`src/rtl/alu_control_sequencer.sv`:
```
// -----------------------------------------------------------------------------
// alu_control_sequencer
//
// Hardwired control unit for the register-to-register datapath. It steps the
// datapath through instruction fetch (T0-T2) and the execute steps (T3-T6) of
// the ALU, unary and MUL/DIV instructions. It decodes the opcode in IR[31:27]
// and drives the per-step strobes that the datapath would otherwise need from
// a testbench.
//
// Ports
//   clock        system clock; all state changes on the rising edge
//   clear        synchronous active-high reset (state -> IDLE, count -> 0)
//   IR           instruction register from the datapath; opcode = IR[31:27]
//   mem_ready    memory read data valid; only looked at in T1
//   PCout..Yin   datapath transfer strobes
//   Zlowin..LOin Z / HI / LO register strobes
//   Gra..Rout    register-field select and direction for select-and-encode
//   ADD..DIV     one-hot ALU operation, high only in the step that loads Zlow
//   run          high while sequencing (T0-T6), low in IDLE and HALT
//   illegal      single-cycle pulse in T3 for an unsupported opcode
//   instr_count  retired-instruction counter, wraps at 16 bits
//
// Configuration
//   ALU_CTRL_MULDIV_EN  when defined, MUL/DIV are decoded and T6 plus the
//                       HI/LO/Zhigh strobes are live. When undefined, MUL/DIV
//                       opcodes take the illegal path and those outputs stay 0.
// -----------------------------------------------------------------------------
module alu_control_sequencer (
    input  logic        clock,
    input  logic        clear,
    input  logic [31:0] IR,
    input  logic        mem_ready,
    output logic        PCout,
    output logic        MARin,
    output logic        IncPC,
    output logic        PCin,
    output logic        MDMuxread,
    output logic        MDRin,
    output logic        MDRout,
    output logic        IRin,
    output logic        Yin,
    output logic        Zlowin,
    output logic        Zhighin,
    output logic        Zlowout,
    output logic        Zhighout,
    output logic        HIin,
    output logic        LOin,
    output logic        Gra,
    output logic        Grb,
    output logic        Grc,
    output logic        Rin,
    output logic        Rout,
    output logic        ADD,
    output logic        SUB,
    output logic        AND,
    output logic        OR,
    output logic        SHR,
    output logic        SHRA,
    output logic        SHL,
    output logic        ROR,
    output logic        ROL,
    output logic        NEG,
    output logic        NOT,
    output logic        MUL,
    output logic        DIV,
    output logic        run,
    output logic        illegal,
    output logic [15:0] instr_count
);

    typedef enum logic [3:0] {
        S_IDLE, S_T0, S_T1, S_T2, S_T3, S_T4, S_T5, S_T6, S_HALT
    } state_t;

    typedef enum logic [2:0] {
        CLS_BINARY, CLS_MULDIV, CLS_UNARY, CLS_HALT, CLS_ILLEGAL
    } op_class_t;

    localparam logic [4:0] OPC_ADD  = 5'b00011;
    localparam logic [4:0] OPC_SUB  = 5'b00100;
    localparam logic [4:0] OPC_AND  = 5'b00101;
    localparam logic [4:0] OPC_OR   = 5'b00110;
    localparam logic [4:0] OPC_ROR  = 5'b00111;
    localparam logic [4:0] OPC_ROL  = 5'b01000;
    localparam logic [4:0] OPC_SHR  = 5'b01001;
    localparam logic [4:0] OPC_SHRA = 5'b01010;
    localparam logic [4:0] OPC_SHL  = 5'b01011;
    localparam logic [4:0] OPC_DIV  = 5'b01111;
    localparam logic [4:0] OPC_MUL  = 5'b10000;
    localparam logic [4:0] OPC_NEG  = 5'b10001;
    localparam logic [4:0] OPC_NOT  = 5'b10010;
    localparam logic [4:0] OPC_HALT = 5'b11011;

    state_t    state;
    state_t    next_state;
    op_class_t op_class;
    logic [4:0] opcode;
    logic       op_en;    // this step carries Zlowin for the ALU operation
    logic       retire;   // leaving the final execute step of a counted instruction

    // Register fields of IR are consumed by the datapath decoder, not here.
    logic unused_ir_fields;
    assign unused_ir_fields = ^IR[26:0];

    assign opcode = IR[31:27];

    // Instruction class from the opcode; anything not listed is illegal.
    always_comb begin
        op_class = CLS_ILLEGAL;
        case (opcode)
            OPC_ADD, OPC_SUB, OPC_AND, OPC_OR, OPC_ROR,
            OPC_ROL, OPC_SHR, OPC_SHRA, OPC_SHL:         op_class = CLS_BINARY;
`ifdef ALU_CTRL_MULDIV_EN
            OPC_DIV, OPC_MUL:                            op_class = CLS_MULDIV;
`endif
            OPC_NEG, OPC_NOT:                            op_class = CLS_UNARY;
            OPC_HALT:                                    op_class = CLS_HALT;
            default:                                     op_class = CLS_ILLEGAL;
        endcase
    end

    // NOTE: sequential state uses non-blocking assignments so every flop
    // samples the pre-edge value of its inputs regardless of process order.
    always_ff @(posedge clock) begin
        if (clear) state <= S_IDLE;
        else       state <= next_state;
    end

    always_ff @(posedge clock) begin
        if (clear)       instr_count <= 16'd0;
        else if (retire) instr_count <= instr_count + 16'd1;
    end

    // NOTE: every output of this block gets a default first, so no path through
    // the case statements can leave a value unassigned and infer a latch.
    always_comb begin
        next_state = state;
        op_en      = 1'b0;
        retire     = 1'b0;
        run        = 1'b0;
        illegal    = 1'b0;
        PCout      = 1'b0;  MARin    = 1'b0;  IncPC    = 1'b0;  PCin   = 1'b0;
        MDMuxread  = 1'b0;  MDRin    = 1'b0;  MDRout   = 1'b0;  IRin   = 1'b0;
        Yin        = 1'b0;  Zlowin   = 1'b0;  Zhighin  = 1'b0;  Zlowout = 1'b0;
        Zhighout   = 1'b0;  HIin     = 1'b0;  LOin     = 1'b0;
        Gra        = 1'b0;  Grb      = 1'b0;  Grc      = 1'b0;  Rin    = 1'b0;
        Rout       = 1'b0;

        case (state)
            S_IDLE: next_state = S_T0;

            S_T0: begin
                run = 1'b1;
                PCout = 1'b1; MARin = 1'b1; IncPC = 1'b1; Zlowin = 1'b1;
                next_state = S_T1;
            end

            // Strobes stay up while waiting for memory; reloading PC from the
            // same Z value on each wait cycle is harmless.
            S_T1: begin
                run = 1'b1;
                Zlowout = 1'b1; PCin = 1'b1; MDMuxread = 1'b1; MDRin = 1'b1;
                if (mem_ready) next_state = S_T2;
            end

            S_T2: begin
                run = 1'b1;
                MDRout = 1'b1; IRin = 1'b1;
                next_state = S_T3;
            end

            S_T3: begin
                run = 1'b1;
                case (op_class)
                    CLS_BINARY, CLS_MULDIV: begin
                        Grb = 1'b1; Rout = 1'b1; Yin = 1'b1;
                        next_state = S_T4;
                    end
                    CLS_UNARY: begin
                        Grb = 1'b1; Rout = 1'b1; Zlowin = 1'b1; op_en = 1'b1;
                        next_state = S_T4;
                    end
                    CLS_HALT: next_state = S_HALT;
                    default: begin
                        illegal    = 1'b1;
                        next_state = S_T0;
                    end
                endcase
            end

            S_T4: begin
                run = 1'b1;
                next_state = S_T0;
                case (op_class)
                    CLS_BINARY: begin
                        Grc = 1'b1; Rout = 1'b1; Zlowin = 1'b1; op_en = 1'b1;
                        next_state = S_T5;
                    end
`ifdef ALU_CTRL_MULDIV_EN
                    CLS_MULDIV: begin
                        Grc = 1'b1; Rout = 1'b1; Zlowin = 1'b1; Zhighin = 1'b1;
                        op_en = 1'b1;
                        next_state = S_T5;
                    end
`endif
                    CLS_UNARY: begin
                        Zlowout = 1'b1; Gra = 1'b1; Rin = 1'b1;
                        retire = 1'b1;
                    end
                    default: ;
                endcase
            end

            S_T5: begin
                run = 1'b1;
                next_state = S_T0;
                case (op_class)
                    CLS_BINARY: begin
                        Zlowout = 1'b1; Gra = 1'b1; Rin = 1'b1;
                        retire = 1'b1;
                    end
`ifdef ALU_CTRL_MULDIV_EN
                    CLS_MULDIV: begin
                        Zlowout = 1'b1; LOin = 1'b1;
                        next_state = S_T6;
                    end
`endif
                    default: ;
                endcase
            end

            S_T6: begin
                run = 1'b1;
                next_state = S_T0;
`ifdef ALU_CTRL_MULDIV_EN
                Zhighout = 1'b1; HIin = 1'b1;
                retire = 1'b1;
`endif
            end

            S_HALT: next_state = S_HALT;

            default: next_state = S_IDLE;
        endcase
    end

    // One-hot ALU operation, only in the step that loads Zlow for it.
    always_comb begin
        ADD = 1'b0; SUB = 1'b0; AND = 1'b0; OR   = 1'b0; SHR = 1'b0;
        SHRA = 1'b0; SHL = 1'b0; ROR = 1'b0; ROL = 1'b0; NEG = 1'b0;
        NOT = 1'b0; MUL = 1'b0; DIV = 1'b0;
        if (op_en) begin
            case (opcode)
                OPC_ADD:  ADD  = 1'b1;
                OPC_SUB:  SUB  = 1'b1;
                OPC_AND:  AND  = 1'b1;
                OPC_OR:   OR   = 1'b1;
                OPC_ROR:  ROR  = 1'b1;
                OPC_ROL:  ROL  = 1'b1;
                OPC_SHR:  SHR  = 1'b1;
                OPC_SHRA: SHRA = 1'b1;
                OPC_SHL:  SHL  = 1'b1;
`ifdef ALU_CTRL_MULDIV_EN
                OPC_DIV:  DIV  = 1'b1;
                OPC_MUL:  MUL  = 1'b1;
`endif
                OPC_NEG:  NEG  = 1'b1;
                OPC_NOT:  NOT  = 1'b1;
                default: ;
            endcase
        end
    end

endmodule

```
`config.mk`:
```
export PLATFORM = asap7
export DESIGN_NAME = alu_control_sequencer
export DESIGN_NICKNAME = d
export VERILOG_FILES = /design/src/rtl/alu_control_sequencer.sv
export SDC_FILE = /design/constraint.sdc
export NUM_CORES = 1
export LEC_CHECK = 0
export BUFFER_PORTS_ARGS = -buffer_cell BUFx2_ASAP7_75t_R
export CELL_PAD_IN_SITES_DETAIL_PLACEMENT = 1
export CELL_PAD_IN_SITES_GLOBAL_PLACEMENT = 2
export CORE_ASPECT_RATIO = 0.7
export CORE_MARGIN = 3
export CORE_UTILIZATION = 29
export CORNER = BC
export CTS_BUF_LIST = BUFx8_ASAP7_75t_R
export CTS_CLUSTER_DIAMETER = 15
export DETAILED_ROUTE_END_ITERATION = 10
export PLACE_DENSITY_LB_ADDON = 0.3
export SLEW_MARGIN = 40
export SYNTH_ARGS = -nofsm -noshare
export SYNTH_HDL_FRONTEND = slang
export SYNTH_SLANG_ARGS = --single-unit
```
`constraint.sdc`:
```
# times in ps, capacitances in fF
create_clock -name clock -period 560 [get_ports clock]
set_input_delay 0 -clock clock [delete_from_list [all_inputs] [get_ports clock]]
set_output_delay 0 -clock clock [all_outputs]
set_load 5 [all_outputs]
```
`asap7_excerpts/config.mk`:
```
# From asap7/config.mk (excerpt)
# A value set with ?= is a default, which the design's own settings replace.
export DONT_USE_CELLS          = *x1p*_ASAP7* *xp*_ASAP7*
export DONT_USE_CELLS          += SDF* ICG*
export MIN_ROUTING_LAYER       ?= M2
export MIN_CLK_ROUTING_LAYER   ?= M4
export MAX_ROUTING_LAYER       ?= M7
```
`asap7_excerpts/tech.lef`:
```
# From asap7/lef/asap7_tech_1x_201209.lef (excerpt)
LAYER M1
  TYPE ROUTING ;
  DIRECTION VERTICAL ;
  PITCH 0.036 ;
  WIDTH 0.018 ;
END M1
LAYER M2
  TYPE ROUTING ;
  DIRECTION HORIZONTAL ;
  WIDTH 0.018 ;
  PITCH 0.045 0.036 ;
END M2
LAYER M3
  TYPE ROUTING ;
  DIRECTION VERTICAL ;
  PITCH 0.036 ;
  WIDTH 0.018 ;
END M3
LAYER M4
  TYPE ROUTING ;
  DIRECTION HORIZONTAL ;
  PITCH 0.048 ;
  WIDTH 0.024 ;
END M4
LAYER M5
  TYPE ROUTING ;
  DIRECTION VERTICAL ;
  PITCH 0.048 ;
  WIDTH 0.024 ;
END M5
LAYER M6
  TYPE ROUTING ;
  DIRECTION HORIZONTAL ;
  PITCH 0.064 ;
  WIDTH 0.032 ;
END M6
LAYER M7
  TYPE ROUTING ;
  DIRECTION VERTICAL ;
  PITCH 0.064 ;
  WIDTH 0.032 ;
  TYPE ROUTING ;
  DIRECTION VERTICAL ;
END M7
# From asap7/lef/asap7sc7p5t_28_R_1x_220121a.lef (excerpt)
SITE asap7sc7p5t
  CLASS CORE ;
  SIZE 0.054 BY 0.270 ;
END asap7sc7p5t
```
`asap7_excerpts/setRC.tcl`:
```
# From asap7/setRC.tcl (excerpt)
# kohm/um and fF/um, for estimates until the routed wires are extracted.
set_layer_rc -layer M2 -resistance 4.62311E-02 -capacitance 1.84542E-01
set_layer_rc -layer M3 -resistance 3.63251E-02 -capacitance 1.53955E-01
set_layer_rc -layer M4 -resistance 2.03083E-02 -capacitance 1.89434E-01
set_layer_rc -layer M5 -resistance 1.93005E-02 -capacitance 1.71593E-01
set_layer_rc -layer M6 -resistance 1.18619E-02 -capacitance 1.76146E-01
set_layer_rc -layer M7 -resistance 1.25311E-02 -capacitance 1.47030E-01
set_wire_rc -signal -resistance 3.23151E-02 -capacitance 1.73323E-01
set_wire_rc -clock -resistance 5.13971E-02 -capacitance 1.44549E-01
```
`asap7_excerpts/cells.lib`:
```
/* Parts of the Liberty data used for synthesis and timing (excerpt, values as in the source).
   Cells: for some kinds of gate, the type with the most instances after synthesis (run 1). Some
   cells of the worst setup path after layout (run 1) are included. Some of that path's arcs have
   their delay table, in full. Where several tables fit an arc's edges, the slowest sets its delay;
   tables that set no delay on this path are left out. All files have the units and conditions of
   the first. Other cells, attributes and tables are omitted. */
/* asap7/lib/NLDM/asap7sc7p5t_AO_RVT_FF_nldm_211120.lib.gz */
library (asap7sc7p5t_AO_RVT_FF_nldm_211120) {
  delay_model : table_lookup;
  capacitive_load_unit (1,ff);
  leakage_power_unit : "1pW";
  time_unit : "1ps";
  voltage_unit : "1V";
  nom_temperature : 0;
  nom_voltage : 0.77;
  operating_conditions (PVT_0P77V_0C) {
    process : 1;
    temperature : 0;
    voltage : 0.77;
  }
  lu_table_template (delay_template_7x7_x1) {
    variable_1 : input_net_transition;
    variable_2 : total_output_net_capacitance;
  }
  cell (AOI22x1_ASAP7_75t_R) {
    area : 0.1458;
    pin (Y) {
      direction : output;
      function : "(!A1 * !B1) + (!A1 * !B2) + (!A2 * !B1) + (!A2 * !B2)";
      timing () {
        related_pin : "B1";
        timing_sense : negative_unate;
        timing_type : combinational;
        when : "(!A1 * !A2 * B2)";
        cell_fall (delay_template_7x7_x1) {
          index_1 ("5, 10, 20, 40, 80, 160, 320");
          index_2 ("0.72, 1.44, 2.88, 5.76, 11.52, 23.04, 46.08");
          values ( \
            "7.25325, 8.73608, 11.662, 17.4534, 28.9744, 51.9688, 97.9123", \
            "8.21769, 9.72597, 12.6537, 18.4677, 29.9381, 52.9818, 98.9775", \
            "9.67761, 11.4038, 14.5417, 20.4831, 32.03, 54.9787, 100.955", \
            "11.8297, 13.8051, 17.5339, 24.1038, 36.0888, 59.1278, 104.871", \
            "14.4947, 17.1733, 21.6688, 29.6041, 43.195, 67.2219, 112.658", \
            "17.6992, 21.041, 27.0222, 37.1164, 53.54, 80.934, 129.251", \
            "20.7001, 25.2962, 33.1316, 46.0452, 67.4908, 100.947, 157.083" \
          );
        }
      }
    }
    pin (A1) {
      direction : input;
      capacitance : 1.19891;
      rise_capacitance : 1.19891;
      fall_capacitance : 1.18192;
    }
    pin (A2) {
      direction : input;
      capacitance : 1.33496;
      rise_capacitance : 1.33496;
      fall_capacitance : 1.33453;
    }
    pin (B1) {
      direction : input;
      capacitance : 1.10319;
      rise_capacitance : 1.10246;
      fall_capacitance : 1.10319;
    }
    pin (B2) {
      direction : input;
      capacitance : 1.24856;
      rise_capacitance : 1.23395;
      fall_capacitance : 1.24856;
    }
  }
}
/* asap7/lib/NLDM/asap7sc7p5t_INVBUF_RVT_FF_nldm_220122.lib.gz */
library (asap7sc7p5t_INVBUF_RVT_FF_nldm_211120) {
  lu_table_template (delay_template_7x7_x1) {
    variable_1 : input_net_transition;
    variable_2 : total_output_net_capacitance;
  }
  cell (BUFx2_ASAP7_75t_R) {
    area : 0.0729;
    leakage_power () {
      value : 86.9786;
    }
    pin (Y) {
      direction : output;
      function : "A";
      timing () {
        related_pin : "A";
        timing_sense : positive_unate;
        timing_type : combinational;
        cell_rise (delay_template_7x7_x1) {
          index_1 ("5, 10, 20, 40, 80, 160, 320");
          index_2 ("1.44, 2.88, 5.76, 11.52, 23.04, 46.08, 92.16");
          values ( \
            "12.833, 15.1458, 19.2469, 27.0069, 42.2618, 72.6543, 133.354", \
            "14.375, 16.6819, 20.7855, 28.5441, 43.7948, 74.1835, 134.892", \
            "17.1077, 19.4002, 23.4934, 31.2509, 46.5124, 76.8973, 137.61", \
            "20.8177, 23.184, 27.2907, 35.1222, 50.3904, 80.7705, 141.482", \
            "25.6039, 28.1015, 32.3042, 40.0777, 55.4388, 85.8452, 146.558", \
            "31.6728, 34.398, 38.8072, 46.5747, 61.8341, 92.0182, 152.527", \
            "38.4882, 41.6179, 46.4592, 54.3858, 69.8277, 100.137, 160.306" \
          );
        }
      }
    }
    pin (A) {
      direction : input;
      capacitance : 0.577042;
      rise_capacitance : 0.577042;
      fall_capacitance : 0.576706;
    }
  }
  cell (INVx1_ASAP7_75t_R) {
    area : 0.04374;
    leakage_power () {
      value : 32.6162;
    }
    pin (Y) {
      direction : output;
      function : "!A";
    }
    pin (A) {
      direction : input;
      capacitance : 0.683716;
      rise_capacitance : 0.683678;
      fall_capacitance : 0.683716;
    }
  }
  cell (INVx3_ASAP7_75t_R) {
    area : 0.0729;
    pin (Y) {
      direction : output;
      function : "!A";
      timing () {
        related_pin : "A";
        timing_sense : negative_unate;
        timing_type : combinational;
        cell_rise (delay_template_7x7_x1) {
          index_1 ("5, 10, 20, 40, 80, 160, 320");
          index_2 ("1.44, 2.88, 5.76, 11.52, 23.04, 46.08, 92.16");
          values ( \
            "4.33433, 5.65107, 8.23892, 13.3623, 23.5217, 43.7981, 84.3737", \
            "5.52383, 7.24391, 9.95335, 15.153, 25.1597, 45.4934, 86.1484", \
            "7.22276, 9.47072, 13.0249, 18.538, 28.7518, 48.9035, 89.4119", \
            "9.57215, 12.661, 17.4437, 24.6843, 35.7871, 55.9873, 96.3347", \
            "12.9264, 17.0005, 23.4641, 32.9358, 47.7739, 70.1984, 110.854", \
            "17.9092, 23.2924, 31.8372, 44.9038, 64.3855, 94.2093, 139.247", \
            "25.3584, 32.4478, 43.6872, 61.1956, 87.5443, 127.245, 186.824" \
          );
        }
      }
    }
    pin (A) {
      direction : input;
      capacitance : 1.95945;
      rise_capacitance : 1.95867;
      fall_capacitance : 1.95945;
    }
  }
}
/* asap7/lib/NLDM/asap7sc7p5t_SIMPLE_RVT_FF_nldm_211120.lib.gz */
library (asap7sc7p5t_SIMPLE_RVT_FF_nldm_250407) {
  cell (AND3x1_ASAP7_75t_R) {
    area : 0.08748;
    cell_leakage_power : 64.4823;
    leakage_power () {
      value : 64.4823;
    }
    pin (Y) {
      direction : output;
      function : "(A * B * C)";
    }
    pin (A) {
      direction : input;
      capacitance : 0.653322;
      rise_capacitance : 0.652422;
      fall_capacitance : 0.653322;
    }
    pin (B) {
      direction : input;
      capacitance : 0.612447;
      rise_capacitance : 0.612447;
      fall_capacitance : 0.601276;
    }
    pin (C) {
      direction : input;
      capacitance : 0.645417;
      rise_capacitance : 0.645417;
      fall_capacitance : 0.633478;
    }
  }
}
/* asap7/lib/NLDM/asap7sc7p5t_SEQ_RVT_FF_nldm_220123.lib */
library (asap7sc7p5t_SEQ_RVT_FF_nldm_220123) {
  cell (DFFHQNx1_ASAP7_75t_R) {
    area : 0.2916;
    leakage_power () {
      value : 150.698;
    }
    pin (QN) {
      direction : output;
      function : "IQN";
    }
    pin (CLK) {
      direction : input;
      capacitance : 0.52201;
      rise_capacitance : 0.517449;
      fall_capacitance : 0.52201;
    }
    pin (D) {
      direction : input;
      capacitance : 0.62135;
      rise_capacitance : 0.62135;
      fall_capacitance : 0.619256;
    }
    ff (IQN,IQNN) {
      clocked_on : "CLK";
      next_state : "!D";
    }
  }
}
```
The excerpt's cells in the synthesized netlist (run 1)

Instances and area:

| cell             | count | area of all instances (sq um) |
|---|---|---|
| INVx1            | 27    | 1.181 |
| DFFHQNx1         | 20    | 5.832 |
| BUFx2            | 15    | 1.094 |
| AND3x1           | 13    | 1.137 |
| AOI22x1          | 1     | 0.146 |
| INVx3            | 1     | 0.073 |
| other types (26) | 103   | 10.877 |
| total            | 180   | 20.339 |

Slew, load and delay along the final worst setup path (run 1)

With extracted wires. A load is pins plus wire; the timer also models wire resistance, so a delay can differ from the table's value at that load.

Kind: flip-flop to output port
Clock arrival at the launching flip-flop: 34.0 ps

Arc by arc:

| cell     | pins    | edges      | input wire delay (ps) | input slew (ps) | load capacitance (fF) | arc delay (ps) |
|---|---|---|---|---|---|---|
| DFFHQNx1 | CLK->QN | rise->fall | 0.0                   | 11.6            | 8.66                  | 59.3 |
| INVx1    | A->Y    | fall->rise | 0.7                   | 54.7            | 2.72                  | 23.3 |
| AND4x1   | D->Y    | rise->rise | 0.2                   | 29.1            | 2.00                  | 28.5 |
| AOI22x1  | B1->Y   | rise->fall | 0.2                   | 19.0            | 19.09                 | 44.1 |
| INVx3    | A->Y    | fall->rise | 2.8                   | 98.8            | 11.27                 | 34.3 |
| OR2x2    | A->Y    | rise->rise | 0.9                   | 46.6            | 0.60                  | 22.6 |
| BUFx2    | A->Y    | rise->rise | 0.0                   | 6.7             | 5.37                  | 18.8 |

Arrival: 270.5 ps
Data required time: 560.0 ps
Path slack: 289.5 ps

==> metrics.log, run 1 <==
[metrics] Finish-stage setup viols: 0
[metrics] data required time of the worst path: between 500 and 600 ps
[metrics] CP cell instances: INVx1 -> AND4x1 -> AOI22x1 -> INVx3 -> OR2x2 -> BUFx2
[metrics] GRT Util Overall: ~3.3%
[metrics] IR drop worst, VDD: 1.61 mV
[metrics] placeable core region: roughly 67 um2
[metrics] std cell rows: 25
[metrics] area added between synthesis and finish: 23.0%
[metrics] share of Yosys cell area claimed by the top area cell type: between 20% and 30%
[metrics] total of max-cap violations: 0
[metrics] measured slew at the worst slew-check pin: around 120 ps
[metrics] Worst Setup Path Type: reg -> out
[metrics] Leak Pwr: between 15 and 20 nW
[metrics] net switching power: slightly below 0.04 mW
[metrics] Int Pwr: 0.0982 mW
[metrics] TritonCTS clock tree: built
[metrics] hold path cells: 4
[metrics] f_max: roughly 3700 MHz
[metrics] vias in the first global route: roughly 1.6k
[metrics] worst slew slack as a fraction of its limit: between 60% and 70%
[metrics] unrepaired setup endpoints after global routing: false
[metrics] Combinational Power Share: between 20% and 30%
[metrics] cell count of the worst reg-to-reg path: 6
[metrics] Seq cells post-synth: 20
[metrics] largest delay contributor family on the critical path: buffers and inverters
[metrics] share of synthesized area occupied by flip-flops and latches: 28.7%
[metrics] post-route clock period utilization: 48.3%
[metrics] number of hold violations in the final report: 0
[metrics] Post-Route Setup TNS: 0 ps
[metrics] type of element launching the critical path: flip-flop
[metrics] die area: about 210 um2
[metrics] total congestion overflow after global routing: 0
[metrics] number of buffer and inverter stages on the critical path: 3
[metrics] Starting DRT DRC Count: 20
[metrics] fraction of registers with async set/reset: 0%
[metrics] sequential fraction of design power: between 40% and 50%
[metrics] number of fill cells in the layout: approximately 440
[metrics] largest area contributor in the netlist: DFFHQNx1
[metrics] layout cell share with drive strength beyond 1: between 40% and 50%
[metrics] number of port buffers: 52
[metrics] top cells by count, synth: 27 x INVx1, 20 x DFFHQNx1, 15 x BUFx2
[metrics] post-cts repair resize count: 0
[metrics] number of I/O pins: 86
[metrics] final std cells w/o fill: about 270
[metrics] Layout Nets: 260
[metrics] standard cell with the maximum stage delay on the critical path: DFFHQNx1
[metrics] width of the chip: 16.0 um
[metrics] half-perimeter wire length after detailed placement: a little under 500 um
[metrics] WL final: approximately 580 um
[metrics] Max Slew Vio Count: 0
[metrics] via count of the routed design: around 1.7k
[metrics] diode count: 0
[metrics] most frequently used cell type in the post-synthesis netlist: INVx1
[metrics] Distinct cells, synth: 32
[metrics] Worst Path Arrival: around 270 ps
[metrics] placed insts: roughly 270
[metrics] final worst clock skew: 1.41 ps
[metrics] number of gates on the worst path with buffers counted: 6
[metrics] Max Buffers Root-to-Sink: 2
[metrics] clock net sink count: 20
[metrics] final period demand of the worst path: roughly 270 ps
[metrics] placer's final routability congestion estimate: between 0.5 and 0.6
[metrics] pin count of the biggest net entering global routing: 20
[metrics] peak fanout along the critical path: 19
[metrics] cell at the root of the clock tree: BUFx8
[metrics] Crit path largest cell delay: between 50 and 60 ps
[metrics] Initial Utilization: 30.3%
[metrics] ANT nets after route: 0
[metrics] part of the total power dissipated in the clock network: approximately 37%
[metrics] drt via density: 6.14
[metrics] H-tree Lvls: 1
[metrics] average size of a mapped cell: between 0.1 and 0.15 um2
[metrics] cell types occupying the most area after synthesis: DFFHQNx1 29%, INVx1 5.8%, AND3x1 5.6%
[metrics] Main synth FF type: DFFHQNx1
[metrics] worst reg-to-reg setup slack: roughly 310 ps
[metrics] global-route wire length before repair: just under 900 um
[metrics] average detailed-routed wire length per instance: 2.13 um
[metrics] run status: finished clean
[metrics] DR pass1 iterations: 3
[metrics] number of remaining DRC errors: 0
[metrics] register clock-pin slew on the reported worst setup and hold paths: ~12 ps
[metrics] total power density per cell area: around 5500 nW/um2
[metrics] mapped cell area: between 20 and 25 um2
[metrics] placed cell area: roughly 24 um2
[metrics] number of CTS-inserted buffers: 3
[metrics] final design area excluding fillers: about 25 um2
[metrics] Hold Crit Class: in -> reg
[metrics] count of yosys warnings during synthesis: 1
[metrics] endpoint class of the critical path: primary output
[metrics] worst-skew pair later-pin latency: 34 ps
[metrics] Vert. Die Dim: between 10 and 15 um
[metrics] number of cells produced by synthesis: 180
[metrics] Net Sw Frac: 28.7%
## per-layer routing
layer | global-route usage, % | wire (um) | vias to the layer above
M6 | 0 | 0 | 0
M3 | 5.26 | 218 | 89
M1 | - | - | 685
M7 | 0 | 0 | -
M5 | 1.17 | 48 | 0
M4 | 2.40 | 65 | 37
M2 | 7.32 | 250 | 872
## worst paths after layout
path                                   to                         from
min          instr_count[10]$_SDFFE_PP0P_                        clear
min reg2reg   instr_count[7]$_SDFFE_PP0P_  instr_count[7]$_SDFFE_PP0P_
max reg2reg   instr_count[5]$_SDFFE_PP0P_        state[0]$_SDFFE_PP0P_
max                               Zlowout        state[0]$_SDFFE_PP0P_
## timing repair
| item | in CTS | in global routing |
|---|---|---|
| setup buffers | 0 | 0 |
| hold buffers | 3 | 0 |
| setup endpoints to repair | 0 | 0 |
| hold endpoints to repair | 7 | 0 |
## tightest hold or removal path: stages
cell and delay (ps):
BUFx2 10, BUFx2 20, AO21x1 14, AOI21x1 5
## registers in the layout, indices dropped and copies added (netlist names)
signal	count
instr_count	16
state	4
## logic make-up after synthesis
logic type | Yosys count | synth area share, %
xor gates and xnor gates | 2 | 1.65
AOI/OAI and AO/OA | 37 | 21.7
buffers and inverters | 48 | 14.6
other | 1 | 0.215
DFF | 20 | 28.7
and+or+nand+nor | 72 | 33.2
## through the flow
| stage | total power [mW] | setup slack [ps] | hold WS [ps] | util (%) |
|---|---|---|---|---|
| after global placement | 0.0886 | 307 | 28.4 | 35.9 |
| after detailed placement | 0.0886 | 307 | 28.7 | 35.9 |
| final | 0.138 | 289 | 4.24 | 37.3 |
| after global routing | 0.142 | 275 | 5.06 | 37.3 |
| after floorplan | 0.0847 | 352 | 14.2 | - |
| after CTS | 0.139 | 288 | 4.86 | 37.3 |
## power groups by stage
stage | logic, mW | registers, mW | clock network (mW)
2_1_floorplan | 0.0275 | 0.0572 | 0
3_3_place_gp | 0.0296 | 0.0590 | 0
3_5_place_dp | 0.0296 | 0.0590 | 0
4_1_cts | 0.0302 | 0.0573 | 0.0513
5_1_grt | 0.0316 | 0.0574 | 0.0535
6_report | 0.0297 | 0.0573 | 0.0506
## final cells by class
cell class,count,area [um2],area share (%)
multi-input cells,111,11.5,46.0
flip-flops and latches,20,5.83,23.3
repair buffers,55,4.01,16.0
well taps,50,1.46,5.83
inverters,28,1.25,5.01
clock buffers,4,0.700,2.80
tie cells,6,0.262,1.05
## cells in the final DEF, fill, tap and decap left out, drive strengths merged
master	synthesis	routed
OR5	1	1
OR2	6	6
AND5	3	3
AOI21	5	5
AO222	1	1
BUF	20	59
OA21	2	2
AO21	9	9
INV	28	28
AND4	6	6
OR4	6	6
OR3	9	9
NOR2	12	12
AND3	16	16
AO22	1	1
XOR2	1	1
AO31	2	2
TIELO	1	6
AOI22	1	1
AND2	11	11
NAND2	2	2
OAI21	7	7
DFFHQN	20	20
XNOR2	1	1
OA211	8	8
AOI211	1	1
Power figures use the tool's default switching activity.
==> run 2, diff against run 1 <==
--- a/config.mk
+++ b/config.mk
@@ -5,12 +5,13 @@
 export SDC_FILE = /design/constraint.sdc
 export NUM_CORES = 1
 export LEC_CHECK = 0
+export ABC_AREA = 1
 export BUFFER_PORTS_ARGS = -buffer_cell BUFx2_ASAP7_75t_R
 export CELL_PAD_IN_SITES_DETAIL_PLACEMENT = 1
 export CELL_PAD_IN_SITES_GLOBAL_PLACEMENT = 2
 export CORE_ASPECT_RATIO = 0.7
 export CORE_MARGIN = 3
-export CORE_UTILIZATION = 29
+export CORE_UTILIZATION = 25
 export CORNER = BC
 export CTS_BUF_LIST = BUFx8_ASAP7_75t_R
 export CTS_CLUSTER_DIAMETER = 15
==> constraint.sdc (replaced) <==
# times in ps, capacitances in fF
create_clock -name clock -period 230 [get_ports clock]
set_input_delay 0 -clock clock [delete_from_list [all_inputs] [get_ports clock]]
set_output_delay 0 -clock clock [all_outputs]
set_load 5 [all_outputs]
==> run 2 against run 1 <==
  * Die area up 17%
  * Sequential power is 140% higher
  * Non-clock buffer count rose by 8
  * First-iteration DRC count is 80% higher
  * Register-to-register slack worse by 290 ps
  * Count of clock-buffer cells in the layout is the same
  * Synthesized cell count rose by 13%
  * Combinational power grew to 3.0 times the previous value
==> metrics.log, run 2 <==
[metrics] Starting DRT DRC Count: 36 (+80%)
[metrics] largest area contributor in the netlist: DFFHQNx1
[metrics] type of element launching the critical path: flip-flop
[metrics] vias in the first global route: 1,689 (+6.7%)
[metrics] run status: finished clean
[metrics] layout cell share with drive strength beyond 1: 41.7% (-1.2 points)
[metrics] Top Registers: instr_count (16), state (4)
[metrics] std cell rows: 28 (+12%)
[metrics] Distinct cells, synth: 29 (-9.4%)
[metrics] Hold Crit Class: in -> reg
[metrics] post-route clock period utilization: 95.7%
[metrics] WL final: 640 um (+9.8%)
[metrics] Max Slew Vio Count: 0 (unchanged)
[metrics] number of fill cells in the layout: 554 (+27%)
[metrics] number of hold violations in the final report: 0 (unchanged)
[metrics] mapped cell area: 22.8 um2 (+12%)
[metrics] register bank with the most flops: instr_count
[metrics] pin count of the biggest net entering global routing: 16 (-20%)
[metrics] count of yosys warnings during synthesis: 1 (unchanged)
[metrics] final design area excluding fillers: 28.7 um2 (+15%)
[metrics] number of cells produced by synthesis: 204 (+13%)
[metrics] final period demand of the worst path: about 220 ps
[metrics] share of Yosys cell area claimed by the top area cell type: 25.6% (-3.1 points)
[metrics] Initial Utilization: 26.5% (-3.8 points)
[metrics] final worst clock skew: 1.67 ps (+0.256 ps)
[metrics] Post-Route Setup TNS: 0 ps (unchanged)
[metrics] total congestion overflow after global routing: 0 (unchanged)
[metrics] most common library cell in the layout ignoring fill and taps: BUFx2
[metrics] peak fanout along the critical path: 6 (-13)
[metrics] half-perimeter wire length after detailed placement: 549 um (+12%)
[metrics] placer's final routability congestion estimate: 0.551 (+6.9%)
[metrics] average size of a mapped cell: 0.112 um2 (-1.0%)
[metrics] drt via density: 5.59 (-9.0%)
[metrics] placed cell area: 27.1 um2 (+12%)
[metrics] Max Buffers Root-to-Sink: 2 (unchanged)
[metrics] clock net sink count: 20 (unchanged)
[metrics] measured slew at the worst slew-check pin: 115 ps (-9.94 ps)
[metrics] total power density per cell area: 12,100 nW/um2 (+120%)
[metrics] die area: 244 um2 (+17%)
[metrics] register clock-pin slew on the reported worst setup and hold paths: 12 ps (about the same)
[metrics] fraction of registers with async set/reset: 0% (unchanged)
[metrics] diode count: 0 (unchanged)
[metrics] TritonCTS clock tree: built
[metrics] average detailed-routed wire length per instance: 2.03 um (-4.5%)
[metrics] number of remaining DRC errors: 0 (unchanged)
[metrics] share of synthesized area occupied by flip-flops and latches: 25.6% (-3.1 points)
[metrics] f_max: about 4500 MHz
[metrics] placeable core region: 86.1 um2 (+28%)
[metrics] number of CTS-inserted buffers: 3 (unchanged)
[metrics] worst-skew pair later-pin latency: 34 ps (about the same)
[metrics] total of max-cap violations: 0 (unchanged)
[metrics] GRT Util Overall: 3.18% (-0.11 points)
[metrics] Worst Path Arrival: 220 ps (-50 ps)
[metrics] Worst Setup Path Type: reg -> out
[metrics] IR drop worst, VDD: 2.80 mV (+73%)
[metrics] cell at the root of the clock tree: BUFx8
[metrics] H-tree Lvls: 1 (unchanged)
[metrics] routed wire length on M4: 83 um (+28%)
[metrics] M3 Routed Length: 244 um (+12%)
[metrics] Vert. Die Dim: 14.0 um (+7.6%)
[metrics] Main synth FF type: DFFHQNx1
[metrics] data required time of the worst path: 230 ps (-330 ps)
[metrics] number of I/O pins: 86 (unchanged)
[metrics] DR pass1 iterations: 4 (+1)
[metrics] area added between synthesis and finish: 25.9%
[metrics] width of the chip: 17.4 um (+8.8%)
[metrics] endpoint class of the critical path: primary output
[metrics] top library cells by usage in the layout, fill and taps aside: 56 x BUFx2, 29 x INVx1, 26 x NOR2x1
[metrics] Finish-stage setup viols: 0 (unchanged)
[metrics] Leak Pwr: 17.9 nW (+16%)
[metrics] number of flip-flops under the largest register name: 16 (unchanged)
[metrics] worst slew slack as a fraction of its limit: 64.1% (+3.1 points)
[metrics] final std cells w/o fill: 315 (+15%)
[metrics] cell types occupying the most area after synthesis: DFFHQNx1 26%, NOR2x1 10%, NAND2x1 7.3%
[metrics] top cells by count, synth: 30 x INVx1, 26 x NOR2x1, 20 x DFFHQNx1
[metrics] via count of the routed design: 1,760 (+4.6%)
[metrics] Layout Nets: 295 (+13%)
[metrics] global-route wire length before repair: 951 um (+7.6%)
[metrics] most frequently used cell type in the post-synthesis netlist: INVx1
[metrics] placed insts: 301 (+13%)
[metrics] Post-Place Worst Slack: 20.5 ps (-287 ps)
[metrics] Seq cells post-synth: 20 (unchanged)
[metrics] DRT M2 WL: 268 um (+7.2%)
[metrics] unrepaired setup endpoints after global routing: false
[metrics] number of port buffers: 52 (unchanged)
[metrics] final worst-path setup slack: 9.87 ps (-280 ps)
[metrics] ANT nets after route: 0 (unchanged)
-- run 2: changes by cell type after synthesis, sizes merged, moves of 4 or more --
cell / before / now
INV: 28 / 34
NAND2: 2 / 26
AOI21: 5 / 12
OA211: 8 / 0
NOR2: 12 / 33
AND3: 16 / 8
AND4: 6 / 1
OR4: 6 / 2
-- run 2: path summary, 6_finish.rpt --
kind                                startpoint                           end  slack (ps)  cells after the start
setup / recovery         state[3]$_SDFFE_PP0P_                           NEG          10                      9
hold reg to reg   instr_count[13]$_SDFFE_PP0P_  instr_count[13]$_SDFFE_PP0P_          37                      1
hold / removal                       mem_ready         state[0]$_SDFFE_PP0P_           2                      5
setup reg to reg         state[1]$_SDFFE_PP0P_  instr_count[13]$_SDFFE_PP0P_          26                     10
-- run 2: stage by stage --
step	hold WS, ps	utilization [%]	power, mW
finish	2.23	33.4	0.348
global route	2.06	33.4	0.359
CTS	1.74	33.0	0.349
detailed placement	16.3	31.5	0.224
global placement	16.5	31.5	0.224
floorplan	11.2	-	0.209
-- run 2: per-layer routing --
| metal | GRT usage [%] | up-vias | share of wire, % |
|---|---|---|---|
| M7 | 0 | - | 0 |
| M6 | 0 | 0 | 0 |
| M5 | 1.21 | 0 | 6.6 |
| M4 | 2.42 | 37 | 13 |
| M3 | 5.01 | 84 | 38 |
| M2 | 7.06 | 911 | 42 |
| M1 | - | 728 | - |
-- run 2: final cells by class --
type	instances	area, um2	area share (%)
Multi-Input combinational cell	132	14.0	48.8
Sequential cell	20	5.86	20.4
Timing Repair Buffer	63	4.69	16.3
Tap cell	56	1.63	5.68
Inverter	34	1.57	5.48
Clock buffer	4	0.700	2.44
Tie cell	6	0.262	0.913
-- run 2: worst max-delay path: stages (launching register included) --
cell,delay (ps)
DFFHQNx1,41
INVx2,13
NOR2x1,13
AND2x4,20
INVx2,8
NOR2x2,10
AOI21x1,22
OR3x1,25
NOR2x1,9
BUFx2,20
-- run 2: timing repair --
| item | CTS | global route |
|---|---|---|
| endpoints found under the setup margin | 10 | 10 |
| hold buffers | 4 | 0 |
| pin swaps | 1 | 1 |
| resized for setup | 1 | 4 |
| hold endpoints to repair | 5 | 0 |
| setup buffers | 4 | 2 |
-- run 2: logic make-up (layout without fill, tap and decap cells) --
group                     Yosys count  count (layout)  synth area share (%)
xor gates and xnor gates            3               3                  2.11
and+or+nand+nor                    94              94                  42.1
other                               1               6                 0.192
DFF                                20              20                  25.6
AOI/OAI and AO/OA                  35              35                  16.9
buffers and inverters              51             101                  13.2
-- run 2: where the power goes --
group	internal (mW)	switching (mW)	total, mW
registers	0.135	0.00244	0.137
logic	0.0312	0.0565	0.0877
clock network	0.0786	0.0446	0.123
==> run 3, diff against run 2 <==
--- a/config.mk
+++ b/config.mk
@@ -6,6 +6,7 @@
 export NUM_CORES = 1
 export LEC_CHECK = 0
 export ABC_AREA = 1
+export ABC_CLOCK_PERIOD_IN_PS = 185
 export BUFFER_PORTS_ARGS = -buffer_cell BUFx2_ASAP7_75t_R
 export CELL_PAD_IN_SITES_DETAIL_PLACEMENT = 1
 export CELL_PAD_IN_SITES_GLOBAL_PLACEMENT = 2
==> constraint.sdc (replaced) <==
# times in ps, capacitances in fF
create_clock -name clock -period 185 [get_ports clock]
set_input_delay 0 -clock clock [delete_from_list [all_inputs] [get_ports clock]]
set_output_delay 0 -clock clock [all_outputs]
set_load 5 [all_outputs]
==> run 3 against run 2 <==
  * The run now ends with setup timing unresolved
  * Via count grew 5.9%
  * Global-route usage increased by 0.22 points
  * Sequential share of layout area shrank 2.4 points
  * Combinational power grew 38%
  * Core utilization rose by 4.4 points
  * Power increased by 23%
  * Critical endpoint is now OR
==> metrics.log, run 3 (same netlist as run 2, synthesis figures left out) <==
[metrics] run status: finished, violations left
[metrics] violated checks: setup timing
[metrics] worst-case hold slack: 0.763 ps (-1.46 ps)
[metrics] type of element launching the critical path: flip-flop
[metrics] worst reg2reg endpoint: instr_count[1]$_SDFFE_PP0P_
[metrics] endpoint class of the critical path: primary output
[metrics] Worst Path Arrival: 213 ps (-7 ps)
[metrics] worst reg-to-reg setup slack: -11 ps (-36 ps)
[metrics] most common library cell in the layout ignoring fill and taps: BUFx3
[metrics] number of buffer and inverter stages on the critical path: 4 (+1)
[metrics] unrepaired setup endpoints after global routing: true
[metrics] Net Sw Frac: 31.6% (+1.9 points)
[metrics] data required time of the worst path: 185 ps (-45 ps)
[metrics] total area of multi-input combinational cells: 14.3 um2 (+2.3%)
[metrics] CP cell instances: INVx2 -> BUFx3 -> OR4x1 -> INVx1 -> AOI21x1 -> OR3x2 -> NOR2x1 -> BUFx3
[metrics] std cell rows: 28 (unchanged)
[metrics] drt via density: 5.42 (-3.0%)
[metrics] number of I/O pins: 86 (unchanged)
[metrics] end of the worst hold path: state[0]$_SDFFE_PP0P_
[metrics] area added between synthesis and finish: 42.5%
[metrics] Leak Pwr: 23.8 nW (+32%)
[metrics] total congestion overflow after global routing: 0 (unchanged)
[metrics] reg-to-reg critical path startpoint: state[1]$_SDFFE_PP0P_
[metrics] worst-skew pair later-pin latency: 35 ps (about the same)
[metrics] net switching power: 0.135 mW (+31%)
[metrics] H-tree Lvls: 1 (unchanged)
[metrics] Int Pwr: 0.292 mW (+19%)
[metrics] flip-flop and latch area: 5.85 um2 (-0.25%)
[metrics] DR pass1 iterations: 4 (unchanged)
[metrics] number of hold violations in the final report: 0 (unchanged)
[metrics] measured slew at the worst slew-check pin: 116 ps (+1.10 ps)
[metrics] width of the chip: 17.4 um (unchanged)
[metrics] sequential fraction of design power: 40.0% (+0.6 points)
[metrics] register bank with the most flops: instr_count
[metrics] dominant cell type by count on the critical path: BUFx3
[metrics] peak fanout along the critical path: 6 (unchanged)
[metrics] placeable core region: 86.1 um2 (unchanged)
[metrics] final period demand of the worst path: about 210 ps
[metrics] Starting DRT DRC Count: 51 (+42%)
[metrics] worst slew slack as a fraction of its limit: 63.7% (-0.35 points)
[metrics] number of fill cells in the layout: 566 (+2.2%)
[metrics] GRT Util Overall: 3.40% (+0.22 points)
[metrics] layout cell share with drive strength beyond 1: 49.3% (+7.6 points)
[metrics] half-perimeter wire length after detailed placement: 564 um (+2.7%)
[metrics] final worst-path setup slack: -28.4 ps (-38.3 ps)
[metrics] die area: 244 um2 (unchanged)
[metrics] hold path cells: 5 (unchanged)
[metrics] number of remaining DRC errors: 0 (unchanged)
[metrics] IR drop worst, VDD: 4.19 mV (+50%)
[metrics] top library cells by usage in the layout, fill and taps aside: 43 x BUFx3, 37 x BUFx2, 28 x INVx1
[metrics] Worst Setup Path Type: reg -> out
[metrics] Post-Route Setup TNS: -372 ps (-372 ps)
[metrics] Finish-stage setup viols: 26 (+26)
[metrics] hold path startpoint: mem_ready
[metrics] Hold Crit Class: in -> reg
[metrics] M3 Routed Length: 273 um (+12%)
[metrics] diode count: 0 (unchanged)
[metrics] pin count of the biggest net entering global routing: 16 (unchanged)
[metrics] Combinational Power Share: 28.4% (+3.2 points)
[metrics] part of the total power dissipated in the clock network: 31.6% (-3.8 points)
[metrics] vias in the first global route: 1,906 (+13%)
[metrics] Initial Utilization: 26.5% (unchanged)
[metrics] global-route wire length before repair: 1030 um (+8.7%)
[metrics] Crit path largest cell delay: 43 ps (about the same)
[metrics] largest delay contributor family on the critical path: simple AND/OR/NAND/NOR gates
[metrics] cell at the root of the clock tree: BUFx8
[metrics] routed wire length on M4: 66 um (-20%)
[metrics] TritonCTS clock tree: built
[metrics] number of flip-flops under the largest register name: 16 (unchanged)
[metrics] DRT M2 WL: 274 um (+2.2%)
[metrics] standard cell with the maximum stage delay on the critical path: DFFHQNx1
[metrics] average detailed-routed wire length per instance: 1.93 um (-5.0%)
[metrics] post-route clock period utilization: 115%
[metrics] total of max-cap violations: 0 (unchanged)
[metrics] clock net sink count: 20 (unchanged)
[metrics] via count of the routed design: 1,864 (+5.9%)
[metrics] Max Slew Vio Count: 0 (unchanged)
[metrics] WL final: 664 um (+3.8%)
[metrics] Max Buffers Root-to-Sink: 2 (unchanged)
[metrics] cell count of the worst reg-to-reg path: 12 (+2)
[metrics] ANT nets after route: 0 (unchanged)
[metrics] number of CTS-inserted buffers: 3 (unchanged)
[metrics] Layout Nets: 324 (+9.8%)
[metrics] Vert. Die Dim: 14.0 um (unchanged)
[metrics] total power density per cell area: 13,100 nW/um2 (+8.5%)
[metrics] number of port buffers: 52 (unchanged)
[metrics] final worst clock skew: 1.79 ps (+0.122 ps)
[metrics] register clock-pin slew on the reported worst setup and hold paths: 13 ps (about the same)
[metrics] placer's final routability congestion estimate: 0.539 (-2.3%)
[metrics] f_max: between 4000 and 5000 MHz
[metrics] Top Registers: instr_count (16), state (4)
run 3: cell count changes in the layout (fill, tap and decap cells not counted), sizes merged:
cell and delta:
INV +1, BUF +28
run 3: how the worst max path moves through the flow:
stage	from	to	slack, ps	cells past startpoint
after CTS	state[3]$_SDFFE_PP0P_	NEG	-31	8
final	state[3]$_SDFFE_PP0P_	OR	-28	8
after detailed placement	state[1]$_SDFFE_PP0P_	instr_count[1]$_SDFFE_PP0P_	-0.4	9
after global placement	state[1]$_SDFFE_PP0P_	instr_count[1]$_SDFFE_PP0P_	-0.9	9
after global routing	state[3]$_SDFFE_PP0P_	OR	-38	8
after floorplan	instr_count[4]$_SDFFE_PP0P_	instr_count[12]$_SDFFE_PP0P_	2	7
run 3: per-layer routing:
layer,GRT usage (%),vias to the layer above
M1,-,787
M2,7.11,965
M3,6.01,72
M4,2.16,38
M5,1.38,2
M6,0,0
M7,0,-
run 3: power groups by stage:
| stage | Clock (mW) | Sequential (mW) | Combinational (mW) |
|---|---|---|---|
| after floorplan | 0 | 0.176 | 0.0842 |
| after global placement | 0 | 0.176 | 0.109 |
| after detailed placement | 0 | 0.176 | 0.110 |
| after CTS | 0.137 | 0.171 | 0.120 |
| after global routing | 0.144 | 0.171 | 0.128 |
| final | 0.135 | 0.171 | 0.121 |
run 3: cell type report:
class	instances	area share, %
tie	6	0.807
sequential	20	18.0
tap	56	5.02
clock buffer	3	1.61
clock inverter	1	0.224
timing repair buffer	92	25.2
multi-input combinational	132	44.1
inverter	34	5.02
run 3: worst register-to-register path, stage delays in order (launching register included):
cell      delay [ps]
DFFHQNx1          42
INVx2             11
NOR2x1            12
AND2x4            18
BUFx6f            13
NAND2x2            9
NAND2x2           11
BUFx6f            14
BUFx6f            13
BUFx6f            13
NAND2x2            6
NAND2x1            8
AND3x1            18
run 3: stage by stage:
stage	instances	setup slack, ps	total power [mW]	util [%]	instance area (um2)
floorplan	209	2.03	0.260	-	23.1
global placement	322	-0.873	0.285	33.7	29.1
detailed placement	322	-0.421	0.286	33.7	29.1
CTS	342	-30.7	0.428	37.0	31.9
global route	344	-38.0	0.442	37.7	32.5
finish	344	-28.4	0.428	37.7	32.5
run 3: what timing repair did:
item / CTS / global route
hold endpoints to repair: 5 / 0
cloned: 0 / 0
pin swaps: 10 / 16
resized for setup: 37 / 15
hold buffers: 4 / 0
setup buffers: 14 / 3
endpoints found under the setup margin: 18 / 33
